==> src/rtl/cpu_bus_cycle_ctrl.sv <==
// DMA-master bus cycle sequencer for a 68030-style bus: arbitration, strobes and
// cycle termination on STERM_/DSACK_/BERR_, splitting longwords for 16-bit ports.
module cpu_bus_cycle_ctrl #(
  parameter int unsigned TIMEOUT_CYC = 64
) (
  input  logic       CLK,
  input  logic       RST,
  input  logic       DMA_REQ,
  input  logic [3:0] XFER_CNT,
  input  logic       DIR_RD,
  input  logic       BG_,
  input  logic       BGACK_IN_,
  input  logic       AS_IN_,
  input  logic [1:0] DSACK_,
  input  logic       STERM_,
  input  logic       BERR_,
  output logic       BR_,
  output logic       BGACK_,
  output logic       ADDR_OE,
  output logic       AS_,
  output logic       DS_,
  output logic       R_W,
  output logic [1:0] SIZE,
  output logic       A1,
  output logic       DATA_LATCH,
  output logic       NEXT_LW,
  output logic [3:0] REMAIN,
  output logic       DMA_DONE,
  output logic       BUS_ERR
);

  typedef enum logic [3:0] {
    S_IDLE, S_REQ, S_ADDR, S_STRB, S_WAIT, S_SETTLE, S_TERM, S_ABORT, S_REL
  } state_e;

  localparam logic [7:0] TMO_LAST = 8'(TIMEOUT_CYC - 1);

  state_e     state_q, state_d;
  logic       br_n_q, br_n_d, bgack_n_q, bgack_n_d, addr_oe_q, addr_oe_d;
  logic       as_n_q, as_n_d, ds_n_q, ds_n_d, r_w_q, r_w_d;
  logic [1:0] size_q, size_d;
  logic       a1_q, a1_d;
  logic       data_latch_q, data_latch_d, next_lw_q, next_lw_d;
  logic       dma_done_q, dma_done_d, bus_err_q, bus_err_d;
  logic [3:0] remain_q, remain_d;
  logic       dir_rd_q, dir_rd_d, half_q, half_d, narrow_q, narrow_d;
  logic [7:0] tmo_q, tmo_d;

  logic       bus_quiet, start_cycle, go_term, go_abort, go_rel, term_narrow;
  logic [3:0] rem_dec;

  assign bus_quiet = (DSACK_ == 2'b11) && STERM_;
  assign rem_dec   = (remain_q != 4'd0) ? remain_q - 4'd1 : 4'd0;

  always_comb begin
    // NOTE: every _d and helper flag gets a default before the case, so no path leaves one unassigned and no latch is inferred.
    state_d      = state_q;
    br_n_d       = br_n_q;
    bgack_n_d    = bgack_n_q;
    addr_oe_d    = addr_oe_q;
    as_n_d       = as_n_q;
    ds_n_d       = ds_n_q;
    r_w_d        = r_w_q;
    size_d       = size_q;
    a1_d         = a1_q;
    remain_d     = remain_q;
    dir_rd_d     = dir_rd_q;
    half_d       = half_q;
    narrow_d     = narrow_q;
    tmo_d        = tmo_q;
    data_latch_d = 1'b0;
    next_lw_d    = 1'b0;
    dma_done_d   = 1'b0;
    bus_err_d    = 1'b0;
    start_cycle  = 1'b0;
    go_term      = 1'b0;
    go_abort     = 1'b0;
    go_rel       = 1'b0;
    term_narrow  = 1'b0;

    unique case (state_q)
      S_IDLE: begin
        if (DMA_REQ && XFER_CNT != 4'd0) begin
          state_d  = S_REQ;
          br_n_d   = 1'b0;
          remain_d = XFER_CNT;
          dir_rd_d = DIR_RD;
          half_d   = 1'b0;
        end
      end
      S_REQ: begin
        if (!DMA_REQ) begin
          state_d = S_IDLE;
          br_n_d  = 1'b1;
        end else if (!BG_ && BGACK_IN_ && AS_IN_ && bus_quiet) begin
          br_n_d      = 1'b1;
          bgack_n_d   = 1'b0;
          start_cycle = 1'b1;
        end
      end
      S_ADDR: begin
        state_d = S_STRB;
        as_n_d  = 1'b0;
        ds_n_d  = ~dir_rd_q;
      end
      S_STRB: begin
        state_d = S_WAIT;
        ds_n_d  = 1'b0;
        tmo_d   = 8'd0;
      end
      S_WAIT: begin
        if (!BERR_) begin
          go_abort = 1'b1;
        end else if (!STERM_) begin
          go_term = 1'b1;
        end else if (DSACK_ != 2'b11) begin
          state_d  = S_SETTLE;
          narrow_d = (DSACK_ == 2'b01);
          tmo_d    = tmo_q + 8'd1;
        end else if (tmo_q >= TMO_LAST) begin
          go_abort = 1'b1;
        end else begin
          tmo_d = tmo_q + 8'd1;
        end
      end
      S_SETTLE: begin
        tmo_d = tmo_q + 8'd1;
        if (!BERR_) begin
          go_abort = 1'b1;
        end else begin
          go_term     = 1'b1;
          term_narrow = narrow_q;
        end
      end
      S_TERM: begin
        // First TERM clock of a completed longword is marked by the DATA_LATCH pulse.
        if (!half_q && data_latch_q) begin
          next_lw_d = 1'b1;
          remain_d  = rem_dec;
        end
        if (bus_quiet) begin
          if (half_q) begin
            start_cycle = 1'b1;
          end else if (remain_d == 4'd0) begin
            go_rel     = 1'b1;
            dma_done_d = 1'b1;
          end else if (!DMA_REQ) begin
            go_rel = 1'b1;
          end else begin
            start_cycle = 1'b1;
          end
        end
      end
      S_ABORT: go_rel = 1'b1;
      S_REL:   state_d = S_IDLE;
      default: state_d = S_IDLE;
    endcase

    if (start_cycle) begin
      state_d   = S_ADDR;
      addr_oe_d = 1'b1;
      r_w_d     = dir_rd_q;
      size_d    = half_q ? 2'b10 : 2'b00;
      a1_d      = half_q;
    end
    if (go_term) begin
      state_d      = S_TERM;
      as_n_d       = 1'b1;
      ds_n_d       = 1'b1;
      data_latch_d = 1'b1;
      half_d       = term_narrow & ~half_q;
    end
    if (go_abort) begin
      state_d   = S_ABORT;
      as_n_d    = 1'b1;
      ds_n_d    = 1'b1;
      bus_err_d = 1'b1;
      half_d    = 1'b0;
    end
    if (go_rel) begin
      state_d   = S_REL;
      addr_oe_d = 1'b0;
      bgack_n_d = 1'b1;
      r_w_d     = 1'b1;
      size_d    = 2'b00;
      a1_d      = 1'b0;
    end
  end

  always_ff @(posedge CLK) begin
    // NOTE: non-blocking assignments so every flop captures pre-edge values regardless of statement order.
    if (RST) begin
      state_q      <= S_IDLE;
      br_n_q       <= 1'b1;
      bgack_n_q    <= 1'b1;
      addr_oe_q    <= 1'b0;
      as_n_q       <= 1'b1;
      ds_n_q       <= 1'b1;
      r_w_q        <= 1'b1;
      size_q       <= 2'b00;
      a1_q         <= 1'b0;
      data_latch_q <= 1'b0;
      next_lw_q    <= 1'b0;
      dma_done_q   <= 1'b0;
      bus_err_q    <= 1'b0;
      remain_q     <= 4'd0;
      dir_rd_q     <= 1'b0;
      half_q       <= 1'b0;
      narrow_q     <= 1'b0;
      tmo_q        <= 8'd0;
    end else begin
      state_q      <= state_d;
      br_n_q       <= br_n_d;
      bgack_n_q    <= bgack_n_d;
      addr_oe_q    <= addr_oe_d;
      as_n_q       <= as_n_d;
      ds_n_q       <= ds_n_d;
      r_w_q        <= r_w_d;
      size_q       <= size_d;
      a1_q         <= a1_d;
      data_latch_q <= data_latch_d;
      next_lw_q    <= next_lw_d;
      dma_done_q   <= dma_done_d;
      bus_err_q    <= bus_err_d;
      remain_q     <= remain_d;
      dir_rd_q     <= dir_rd_d;
      half_q       <= half_d;
      narrow_q     <= narrow_d;
      tmo_q        <= tmo_d;
    end
  end

  assign BR_        = br_n_q;
  assign BGACK_     = bgack_n_q;
  assign ADDR_OE    = addr_oe_q;
  assign AS_        = as_n_q;
  assign DS_        = ds_n_q;
  assign R_W        = r_w_q;
  assign SIZE       = size_q;
  assign A1         = a1_q;
  assign DATA_LATCH = data_latch_q;
  assign NEXT_LW    = next_lw_q;
  assign REMAIN     = remain_q;
  assign DMA_DONE   = dma_done_q;
  assign BUS_ERR    = bus_err_q;

endmodule

==> config.mk <==
export PLATFORM = asap7
export DESIGN_NAME = cpu_bus_cycle_ctrl
export DESIGN_NICKNAME = d
export VERILOG_FILES = /design/src/rtl/cpu_bus_cycle_ctrl.sv
export SDC_FILE = /design/constraint.sdc
export NUM_CORES = 1
export LEC_CHECK = 0
export BUFFER_PORTS_ARGS = -buffer_cell BUFx2_ASAP7_75t_R
export CAP_MARGIN = 15
export CORE_MARGIN = 1
export CORE_UTILIZATION = 58
export CORNER = TC
export DETAILED_ROUTE_END_ITERATION = 8
export GPL_ROUTABILITY_DRIVEN = 1
export GPL_TIMING_DRIVEN = 0
export HOLD_SLACK_MARGIN = 5.0
export PLACE_DENSITY = 0.82
export SYNTH_ARGS = -nofsm -noshare
export SYNTH_HDL_FRONTEND = slang
export SYNTH_SLANG_ARGS = --single-unit
==> constraint.sdc <==
# times in ps, capacitances in fF
create_clock -name CLK -period 280 [get_ports CLK]
set_input_delay 0 -clock CLK [delete_from_list [all_inputs] [get_ports CLK]]
set_output_delay 0 -clock CLK [all_outputs]
set_load 2 [all_outputs]
Word level (Yosys, flattened, before mapping)
Index checks and enable logic that the tools add are counted.
{"block": "classes", "addsub": 2, "order_cmp": 1, "eq_ne": 27, "mux": 56, "bitwise_logic": 5, "n_reduce_logical": 33}
{"operator": "2-to-1 mux 4 bit", "n": 13}
{"operator": "2-to-1 mux 8 bit", "n": 4}
{"operator": "inequality test 6 bit (second input constant)", "n": 5}
{"operator": "2-to-1 mux 1 bit", "n": 29}
{"operator": "inequality test 5 bit (second input constant)", "n": 5}
{"operator": "one-hot mux 4 bit (6 select lines)", "n": 1}
{"operator": "one-hot mux 8 bit (3 select lines)", "n": 1}
{"operator": "equality test 4 x 3 -> 1 bit (second input constant)", "n": 4}
{"operator": "one-hot mux 1 bit (2 select lines)", "n": 6}
{"operator": "AND reduction 6 bit", "n": 2}
{"operator": "nonzero test 2 bit", "n": 5}
{"operator": "adder 8 x 1 -> 8 bit (second input constant)", "n": 1}
{"operator": "equality test 4 x 2 -> 1 bit (second input constant)", "n": 2}
{"operator": "greater-or-equal comparator 8 x 6 -> 1 bit (second input constant)", "n": 1}
{"operator": "logical NOT 4 bit", "n": 2}
{"operator": "inequality test 2 bit (second input constant)", "n": 4}
{"operator": "one-hot mux 4 bit (2 select lines)", "n": 1}
{"operator": "AND reduction 4 bit", "n": 2}
{"operator": "nonzero test 4 bit", "n": 2}
{"operator": "logical AND 1 bit", "n": 6}
{"operator": "inequality test 3 bit (second input constant)", "n": 2}
{"operator": "AND reduction 2 bit", "n": 3}
{"operator": "AND reduction 3 bit", "n": 2}
{"operator": "OR reduction 2 bit", "n": 3}
{"operator": "13 further kinds", "n": 18}
{"block": "totals", "register_bits": 32, "output_inout_bits": 17, "wordCells": 143}

Longest topological paths before layout
Gate-level depths: netlist of run 1.
{"block": "logic_depth", "ltp_word": 13, "mapped_depth": 7, "mapped_depth_nobuf": 5}

Least setup slack after synthesis of run 1
No wires, ideal clock.
{"block": "synth_path", "path_kind": "reg2reg", "startpoint": "reg tmo_q[0]", "endpoint": "reg tmo_q[0]", "setup_ps": 16.8, "t_arrival_ps": 240.0, "t_required_ps": 263.2, "setup_slack_ps": 23.2, "path_stages_with_launch": 6, "n_path_buf": 0, "period_less_slack_ps": 256.8, "cell_sequence": "DFFHQNx1 OR5x1 OAI21x1 AOI221x1 XNOR2x2 AND2x2"}
{"block": "synth_between", "elab_chain_cells": 6, "elab_cells_between_ends": 9}
{"element": "start, declared", "line": "47", "rtl": "logic [7:0] tmo_q, tmo_d;"}
{"element": "start signal, assigned", "line": "229", "rtl": "tmo_q <= tmo_d;"}
{"element": "adder 8 x 1 -> 8 bit", "line": "119, 123, 127"}
{"element": "2-to-1 mux 8 bit", "line": "120", "rtl": "end else if (tmo_q >= TMO_LAST) begin"}
{"element": "2-to-1 mux 8 bit", "line": "116", "rtl": "end else if (DSACK_ != 2'b11) begin"}
{"element": "2-to-1 mux 8 bit", "line": "114", "rtl": "end else if (!STERM_) begin"}
{"element": "2-to-1 mux 8 bit", "line": "112", "rtl": "if (!BERR_) begin"}
{"element": "one-hot mux 8 bit (3 select lines)", "line": "81", "rtl": "unique case (state_q)"}
Several ways; a longest one is shown, not always the timed one. The select of a mux whose other input is x is not followed.
A chain may end at the register's enable or synchronous reset.

Worst setup path after layout of run 1
{"block": "layout_path", "startpoint": "reg tmo_q[1]", "endpoint": "reg tmo_q[4]"}
Same word-level chain as after synthesis.

==> qor.txt, run 1 <==
Initial core utilization: 59.0%
Setup_tns: 0 ps
Post-synthesis cell type count: 36
R2R depth: 5
CP Class: flop to flop
Worst hold stages: 4
Worst EP required: 331 ps
Tmin final: 273 ps
Power per cell area: 10,700 nW/µm²
Worst path arrival time: 324 ps
Tcrit/Tclk final: 97.5%
Critical R2R Launch: tmo_q[1]
PnR Total Power: 0.000377 W
Remaining DRCs: 0
Seq/Total Area, Yosys: 29.9%
Area of the multi-input gates: 17.4 µm²
Ys flop type: DFFHQNx1
Die area: 83.0 µm²
Post-Syn Area: 29.3 µm²
Placed insts: 320
Max Freq: 3660 MHz
Core Footprint: 49.7 µm²
Syn. warnings: 1
WL per Instance: 1.66 µm
Fin util: 70.6%
Via density: 6.79
Slew Viols, Final: 0
Die X: 9.11 µm
Reg2Reg Setup Slack: 7 ps
Routed vias: 2,356
Final Hold Viols: 0
I/O pin cnt: 32
Hold Startpoint: BGACK_IN_
LEAKAGE: 33.2 nW
Row count: 26
Routed wl M3: 292 µm
First-pass GRT wire length: 925 µm
Drt total wl: 576 µm
All-Layer GR Usage: 8.95%
First-pass iteration count of the detailed router: 3
Pin count of the biggest net entering global routing: 11
Syn Inst Count: 241
DRT M2 WL: 211 µm
Worst VDD drop: 2.58 mV
Status: finished clean
Gp weighted congestion: 0.519
Slew margin rel.: 80.6%
Syn-to-layout area delta: 19.6%
Die Height: 9.11 µm
Synthesized net count: 256
TritonCTS buffer count: 5
Antenna Cells: 0
Avg Cell Area, Syn: 0.122 µm²
Max-cap violation count: 0
Antenna viol nets, final: 0
CP startpoint kind: flop
IO buf count: 27
Crit end category: flop
Final Skew: 4.60 ps
Post-layout nets: 310
# fillers: 252
Reg-to-reg endpoint: tmo_q[4]
Worst Max-Slew Pin Slew: 62.2 ps
Worst hold path endpoint: BGACK_
Ratio of cells with drive above 1 in the final layout: 37.3%
CTS sink cnt: 30
RSZ-0062 raised after global routing: no
Maximum clock insertion buffer count: 2
Final Non-Filler Cells: 347
FF/Latch Area: 8.75 µm²
Post-synth ARST share: 0%
Final Setup Violations: 0
CP Max Fanout: 5
Worst min path class: input pin to flop
Total congestion overflow: 0
M4 routed WL: 49 µm
Highest metal used: M5
Cell taking the most area after synthesis: DFFHQNx1
#FFs+latches synth: 30
TritonCTS clock tree: done
Clock root buffer: BUFx2
Final HPWL from detailed placement: 436 µm
Worst skew pair latency: 51 ps
Post-CTS sizing: 0
Share of the synthesized area in the top cell type: 29.9%
H-tree levels: 2
1st-iter DRT viols: 23
Synth area leaders: DFFHQNx1 (30%), NAND2x1 (6.3%), AND3x1 (5.4%)
Vias in the first global route: 2,125
CTS clk-pin slew, worst paths: 29 ps
## timing repair
action                                  CTS  global route
hold buffers                             18             0
hold endpoints to repair                 12             0
setup buffers                             0             2
endpoints found under the setup margin    0             3
## metal layers
layer	track usage, %	vias to the layer above
M1	-	952
M2	19.1	1252
M3	18.3	124
M4	2.62	28
M5	3.38	0
M6	0	0
M7	0	-
## cells by family after synthesis
family          count (synthesis)  share of synthesized area [%]
compound gates                 63                           27.9
xor+xnor                        1                          0.547
simple gates                   94                           30.7
other cells                     1                          0.149
flops                          30                           29.9
buf+inv                        52                           10.8
## cell type report
| type | count | area share, % |
|---|---|---|
| Tap cell | 52 | 4.33 |
| Clock buffer | 7 | 2.20 |
| Buffer | 17 | 4.66 |
| Tie cell | 1 | 0.125 |
| Timing Repair Buffer | 47 | 9.86 |
| Sequential cell | 30 | 25.0 |
| Multi-Input combinational cell | 158 | 49.5 |
| Inverter | 35 | 4.37 |
## critical path: stages, from the launching register on
cell,delay [ps]
DFFHQNx1,71
OR5x1,66
OAI21x1,27
AOI221x1,40
AND4x2,36
OA211x2,31
## how the worst max path moves through the flow
| stage | startpoint | end | slack (ps) | depth (start not counted) |
|---|---|---|---|---|
| 6_report | tmo_q[1] | tmo_q[4] | 7 | 5 |
| 5_1_grt | tmo_q[1] | tmo_q[0] | 2 | 5 |
| 3_5_place_dp | tmo_q[0] | tmo_q[0] | 4 | 5 |
| 2_1_floorplan | tmo_q[0] | tmo_q[0] | 23 | 5 |
| 4_1_cts | tmo_q[0] | tmo_q[4] | 4 | 5 |
| 3_3_place_gp | tmo_q[0] | tmo_q[0] | 8 | 5 |
## placed cells by master (no fill, tap or decap), types with 8 or more instances in the layout
master and instances:
DFFHQNx1 30, AND3x1 18, AO21x1 16, AND2x2 10
INVx1 35, NAND2x1 21, AND4x1 8, NOR2x1 11
OA211x2 9, BUFx2 60
## Yosys cell counts, types with 2 or more instances
| cell | number |
|---|---|
| BUFx2 | 10 |
| OA21x2 | 7 |
| AO21x1 | 16 |
| OR3x1 | 7 |
| AND4x1 | 8 |
| OA211x2 | 9 |
| DFFHQNx1 | 30 |
| AND2x2 | 10 |
| INVx1 | 35 |
| AND5x1 | 3 |
| BUFx6f | 5 |
| NAND3x1 | 3 |
| OR5x1 | 4 |
| AND3x1 | 18 |
| NOR2x1 | 11 |
| OAI21x1 | 5 |
| AO211x2 | 6 |
| BUFx3 | 2 |
| AO31x2 | 2 |
| AO221x1 | 2 |
| NAND2x1 | 21 |
| OR4x1 | 6 |
| AOI211x1 | 2 |
| AOI21x1 | 7 |
## state kept, by name, summed over array words and instances (netlist names)
name	count
ADDR_OE	1
AS_	1
BGACK_	1
BR_	1
BUS_ERR	1
DATA_LATCH	1
DMA_DONE	1
DS_	1
NEXT_LW	1
REMAIN	4
R_W	1
SIZE	1
dir_rd_q	1
half_q	1
narrow_q	1
state_q	4
tmo_q	8
## through the flow
| step | setup slack (ps) | instance area (µm²) | hold WS, ps |
|---|---|---|---|
| 2_1_floorplan | 23.2 | 29.3 | 9.87 |
| 3_3_place_gp | 7.65 | 32.8 | 29.9 |
| 3_5_place_dp | 4.05 | 32.8 | 30.3 |
| 4_1_cts | 4.37 | 34.9 | 7.86 |
| 5_1_grt | 1.80 | 35.1 | 6.09 |
| 6_report | 6.96 | 35.1 | 8.72 |
## report_power, final
group	total [W]	switching, W	internal [W]
registers	0.000147	0.00000595	0.000141
clock network	0.0000926	0.0000446	0.0000480
logic	0.000137	0.0000738	0.0000637
Note: power is estimated with default switching activity, not from simulation.
==> run 2, diff against run 1 <==
Settings changed: CTS_CLUSTER_DIAMETER from default to 8, MAX_ROUTING_LAYER from default to M5.
==> qor.txt, run 2 (synthesis results as in run 1) <==
Commonest non-fill, non-tap cells in the layout: BUFx2 (60), INVx1 (35), DFFHQNx1 (30), NAND2x1 (21), AND3x1 (18)
Worst Max-Slew Pin Slew: 60.3 ps (-1.82 ps)
First-pass GRT wire length: 924 µm (-0.11%)
Worst EP required: 331 ps (about the same)
Post-layout nets: 310 (unchanged)
LEAKAGE: 33.2 nW (unchanged)
All-Layer GR Usage: 11.6% (+2.7 points)
Worst skew pair latency: 51 ps (about the same)
Reg2Reg Setup Slack: 6 ps (about the same)
Syn-to-layout area delta: 19.6% (unchanged)
Critical R2R Launch: tmo_q[1]
Max Freq: 3650 MHz (-0.28%)
Commonest non-fill, non-tap cell in the layout: BUFx2
Final Skew: 4.18 ps (-0.423 ps)
CP Class: flop to flop
Maximum clock insertion buffer count: 2 (unchanged)
Worst hold path endpoint: BGACK_
Die X: 9.11 µm (unchanged)
Crit end category: flop
Vias in the first global route: 2,128 (+0.14%)
Final Setup Violations: 0 (unchanged)
Routed vias: 2,385 (+1.2%)
Antenna viol nets, final: 0 (unchanged)
Setup_tns: 0 ps (unchanged)
TritonCTS buffer count: 5 (unchanged)
Die area: 83.0 µm² (unchanged)
CP startpoint kind: flop
Worst min path class: input pin to flop
Ratio of cells with drive above 1 in the final layout: 37.3% (unchanged)
Final Hold Viols: 0 (unchanged)
FF/Latch Area: 8.75 µm² (unchanged)
Die Height: 9.11 µm (unchanged)
Initial core utilization: 59.0% (unchanged)
Tmin final: 274 ps (+0.766 ps)
Drt total wl: 580 µm (+0.69%)
Pin count of the biggest net entering global routing: 11 (unchanged)
Row count: 26 (unchanged)
Slew margin rel.: 81.1% (+0.57 points)
CTS sink cnt: 30 (unchanged)
Status: finished clean
WHS: 8.50 ps (-0.223 ps)
Clock root buffer: BUFx2
1st-iter DRT viols: 35 (+52%)
DRT M2 WL: 218 µm (+3.3%)
WL per Instance: 1.67 µm (+0.69%)
Worst path arrival time: 325 ps (about the same)
Tcrit/Tclk final: 97.8% (+0.27 points)
Antenna Cells: 0 (unchanged)
Area of the multi-input gates: 17.4 µm² (unchanged)
Total congestion overflow: 0 (unchanged)
Reg-to-reg endpoint: tmo_q[4]
CP Max Fanout: 5 (unchanged)
Final instance area: 35.1 µm² (unchanged)
Biggest register: tmo_q
Power per cell area: 10,800 nW/µm² (+0.11%)
R2R depth: 5 (unchanged)
Remaining DRCs: 0 (unchanged)
Largest register FFs: 8 (unchanged)
Via density: 6.87 (+1.2%)
First-pass iteration count of the detailed router: 3 (unchanged)
Final HPWL from detailed placement: 436 µm (unchanged)
Worst hold stages: 4 (unchanged)
Worst VDD drop: 2.58 mV (+0.15%)
# fillers: 252 (unchanged)
Core Footprint: 49.7 µm² (unchanged)
DP Area: 32.8 µm² (unchanged)
IO buf count: 27 (unchanged)
CTS clk-pin slew, worst paths: 29 ps (about the same)
Routed wl M3: 292 µm (unchanged)
Gp weighted congestion: 0.579 (+12%)
Slew Viols, Final: 0 (unchanged)
I/O pin cnt: 32 (unchanged)
H-tree levels: 2 (unchanged)
Max-cap violation count: 0 (unchanged)
Hold Startpoint: BGACK_IN_
M4 routed WL: 46 µm (-6.1%)
TritonCTS clock tree: done
-- run 2: cell counts in the layout (fill, tap and decap cells not counted) --
Identical to the previous run, type by type.
-- run 2: worst max-delay path by stage --
stage	from	end	slack, ps	cells after the start
final	tmo_q[1]	tmo_q[4]	6	5
after global placement	tmo_q[0]	tmo_q[0]	8	5
after floorplan	tmo_q[0]	tmo_q[0]	23	5
after global routing	tmo_q[1]	tmo_q[4]	-0.4	5
after detailed placement	tmo_q[0]	tmo_q[0]	4	5
after CTS	tmo_q[0]	tmo_q[4]	4	5
-- run 2: power by group --
part,leakage (nW),internal (W),total (W),switching [W]
logic,25.6,0.0000637,0.000138,0.0000739
registers,6.57,0.000141,0.000147,0.00000594
clock network,0.955,0.0000480,0.0000929,0.0000449
total,33.2,0.000252,0.000377,0.000125
-- run 2: timing repair --
item                                   4_1_cts  5_1_grt
gates resized for setup                      0        0
hold buffers                                18        0
endpoints found under the hold margin       12        0
setup endpoints to repair                    0        2
setup buffers                                0        2
-- run 2: stage by stage --
step                setup WS, ps  power (W)  utilization [%]  std cells
floorplan                   23.2   0.000262                -        241
global route              -0.440   0.000387             70.6        347
CTS                         4.33   0.000376             70.2        345
finish                      6.19   0.000377             70.6        347
detailed placement          4.02   0.000283             66.0        320
global placement            7.62   0.000282             66.0        320
-- run 2: layout make-up --
class | count | share of cell area (%)
buffer | 17 | 4.66
clock buffer | 7 | 2.20
inverter | 35 | 4.37
multi-input combinational | 158 | 49.5
sequential | 30 | 25.0
tap | 52 | 4.33
tie | 1 | 0.125
timing repair buffer | 47 | 9.86
-- run 2: layer usage --
| metal | global-route usage (%) | part of all wire [%] |
|---|---|---|
| M5 | 3.33 | 3.8 |
| M6 | - | 0 |
| M7 | - | 0 |
| M2 | 19.4 | 38 |
| M3 | 18.3 | 50 |
| M4 | 2.36 | 7.9 |
-- run 2: worst max-delay path, stage by stage (launching register included) --
cell      delay, ps
DFFHQNx1         71
OR5x1            66
OAI21x1          27
AOI221x1         42
AND4x2           36
OA211x2          31
==> run 3, diff against run 2 <==
Settings changed: SETUP_SLACK_MARGIN from default to 20.0.
==> qor.txt, run 3 (synthesis results as in run 1) <==
Row count: 26 (unchanged)
DRT M2 WL: 216 µm (-0.92%)
Worst path arrival time: 315 ps (-10 ps)
H-tree levels: 2 (unchanged)
Die Height: 9.11 µm (unchanged)
M4 routed WL: 52 µm (+13%)
Critical-path cell list: BUFx6f -> INVx1 -> AND5x1 -> AO32x1 -> BUFx3 -> NAND2x1 -> OA211x2
Max Freq: 3730 MHz (+2.2%)
Commonest non-fill, non-tap cells in the layout: BUFx2 (58), INVx1 (33), DFFHQNx1 (30), NAND2x1 (21)
TritonCTS buffer count: 5 (unchanged)
Initial core utilization: 59.0% (unchanged)
CP Max Fanout: 8 (+3)
Biggest register: tmo_q
Remaining DRCs: 0 (unchanged)
Final Skew: 4.35 ps (+0.177 ps)
Worst Max-Slew Pin Slew: 58.3 ps (-1.99 ps)
Final Non-Filler Cells: 355 (+2.3%)
Die area: 83.0 µm² (unchanged)
I/O pin cnt: 32 (unchanged)
Pin count of the biggest net entering global routing: 11 (unchanged)
WHS: 8.17 ps (-0.328 ps)
All-Layer GR Usage: 11.7% (+0.035 points)
CP startpoint kind: flop
Vias in the first global route: 2,144 (+0.75%)
Final Setup Violations: 0 (unchanged)
Via density: 6.85 (-0.41%)
1st-iter DRT viols: 25 (-29%)
First-pass GRT wire length: 927 µm (+0.32%)
Status: finished clean
First-pass iteration count of the detailed router: 4 (+1)
Slew Viols, Final: 0 (unchanged)
Max stage delay on crit path: 57 ps (-13 ps)
Max-cap violation count: 0 (unchanged)
WL per Instance: 1.67 µm (+0.11%)
Reg2Reg Setup Slack: 12 ps (+6 ps)
Critical R2R Launch: state_q[1]
Ratio of cells with drive above 1 in the final layout: 40.6% (+3.3 points)
Tcrit/Tclk final: 95.7% (-2.1 points)
GR Util M2: 19.3% (-0.046 points)
Syn-to-layout area delta: 22.5%
CTS clk-pin slew, worst paths: 31 ps (+2 ps)
Maximum clock insertion buffer count: 2 (unchanged)
TritonCTS clock tree: done
Routed vias: 2,430 (+1.9%)
Drt total wl: 594 µm (+2.4%)
Final Hold Viols: 0 (unchanged)
IO buf count: 27 (unchanged)
Largest register FFs: 8 (unchanged)
Post-layout nets: 318 (+2.6%)
Slowest CP cell: DFFHQNx1
Final instance area: 35.9 µm² (+2.5%)
Worst skew pair latency: 51 ps (about the same)
Placed insts: 320 (unchanged)
Commonest non-fill, non-tap cell in the layout: BUFx2
CTS sink cnt: 30 (unchanged)
Total congestion overflow: 0 (unchanged)
Power per cell area: 10,800 nW/µm² (+0.51%)
Reg-to-reg endpoint: SIZE[1]
Die X: 9.11 µm (unchanged)
GR M3 Demand/Resource: 18.5% (+0.16 points)
DP Area: 32.8 µm² (unchanged)
Gp weighted congestion: 0.579 (unchanged)
Routed wl M3: 302 µm (+3.4%)
Worst VDD drop: 2.69 mV (+4.1%)
Worst Setup EP: SIZE[1]
GRT busiest layer: M2
Worst EP required: 327 ps (-4 ps)
Crit end category: flop
Final HPWL from detailed placement: 436 µm (unchanged)
Setup_tns: 0 ps (unchanged)
Tmin final: 268 ps (-5.92 ps)
R2R depth: 7 (+2)
Crit. Startpoint: state_q[1]
Antenna Cells: 0 (unchanged)
RSZ-0062 raised after global routing: yes
Antenna viol nets, final: 0 (unchanged)
Clock root buffer: BUFx2
M4 Track Usage GR: 2.36% (unchanged)
Core Footprint: 49.7 µm² (unchanged)
CP Class: flop to flop
LEAKAGE: 35.1 nW (+5.7%)
Slew margin rel.: 81.8% (+0.62 points)
Hold Startpoint: BGACK_IN_
Worst min path class: input pin to flop
-- run 3: worst min-delay path by stage --
stage	to	cells after the start
floorplan	REMAIN[3]	2
global placement	REMAIN[3]	3
detailed placement	REMAIN[3]	3
CTS	BGACK_	4
global route	BGACK_	4
finish	BGACK_	4
-- run 3: cell type report --
type / instances / area [µm²]
tie: 1 / 0.0437
timing repair buffer: 55 / 4.17
clock buffer: 7 / 0.773
multi-input combinational: 158 / 17.4
tap: 52 / 1.52
buffer: 17 / 1.71
sequential: 30 / 8.75
inverter: 35 / 1.56
fill: 244 / 13.7
-- run 3: critical path, delay by kind of cell (launching register included) --
family                 cells  cell delay, ps
AO/OA/AOI/OAI              2              66
buffers and inverters      3              76
AND/OR/NAND/NOR            2              62
flip-flops                 1              57
-- run 3: metrics by stage --
step                      utilization [%]  worst slack [ps]  power (W)
final                                72.3              12.1   0.000388
after global routing                 72.3              11.9   0.000398
after CTS                            70.8              17.8   0.000377
after detailed placement             66.0              4.02   0.000283
after global placement               66.0              7.62   0.000282
after floorplan                         -              23.2   0.000262
-- run 3: routing by layer --
| layer | up-vias | part of all wire [%] |
|---|---|---|
| M6 | 0 | 0 |
| M7 | - | 0 |
| M1 | 968 | - |
| M4 | 32 | 8.8 |
| M3 | 153 | 51 |
| M5 | 0 | 3.7 |
| M2 | 1277 | 36 |
-- run 3: where the power goes --
part	switching, W	internal [W]
logic	0.0000765	0.0000722
clock network	0.0000450	0.0000480
registers	0.00000594	0.000141
-- run 3: repair_timing --
action	CTS	global route
resized for setup	2	5
pin swaps	2	6
cloned	0	0
endpoints found under the setup margin	8	11
hold endpoints to repair	12	0
setup buffers	3	8
hold buffers	17	0
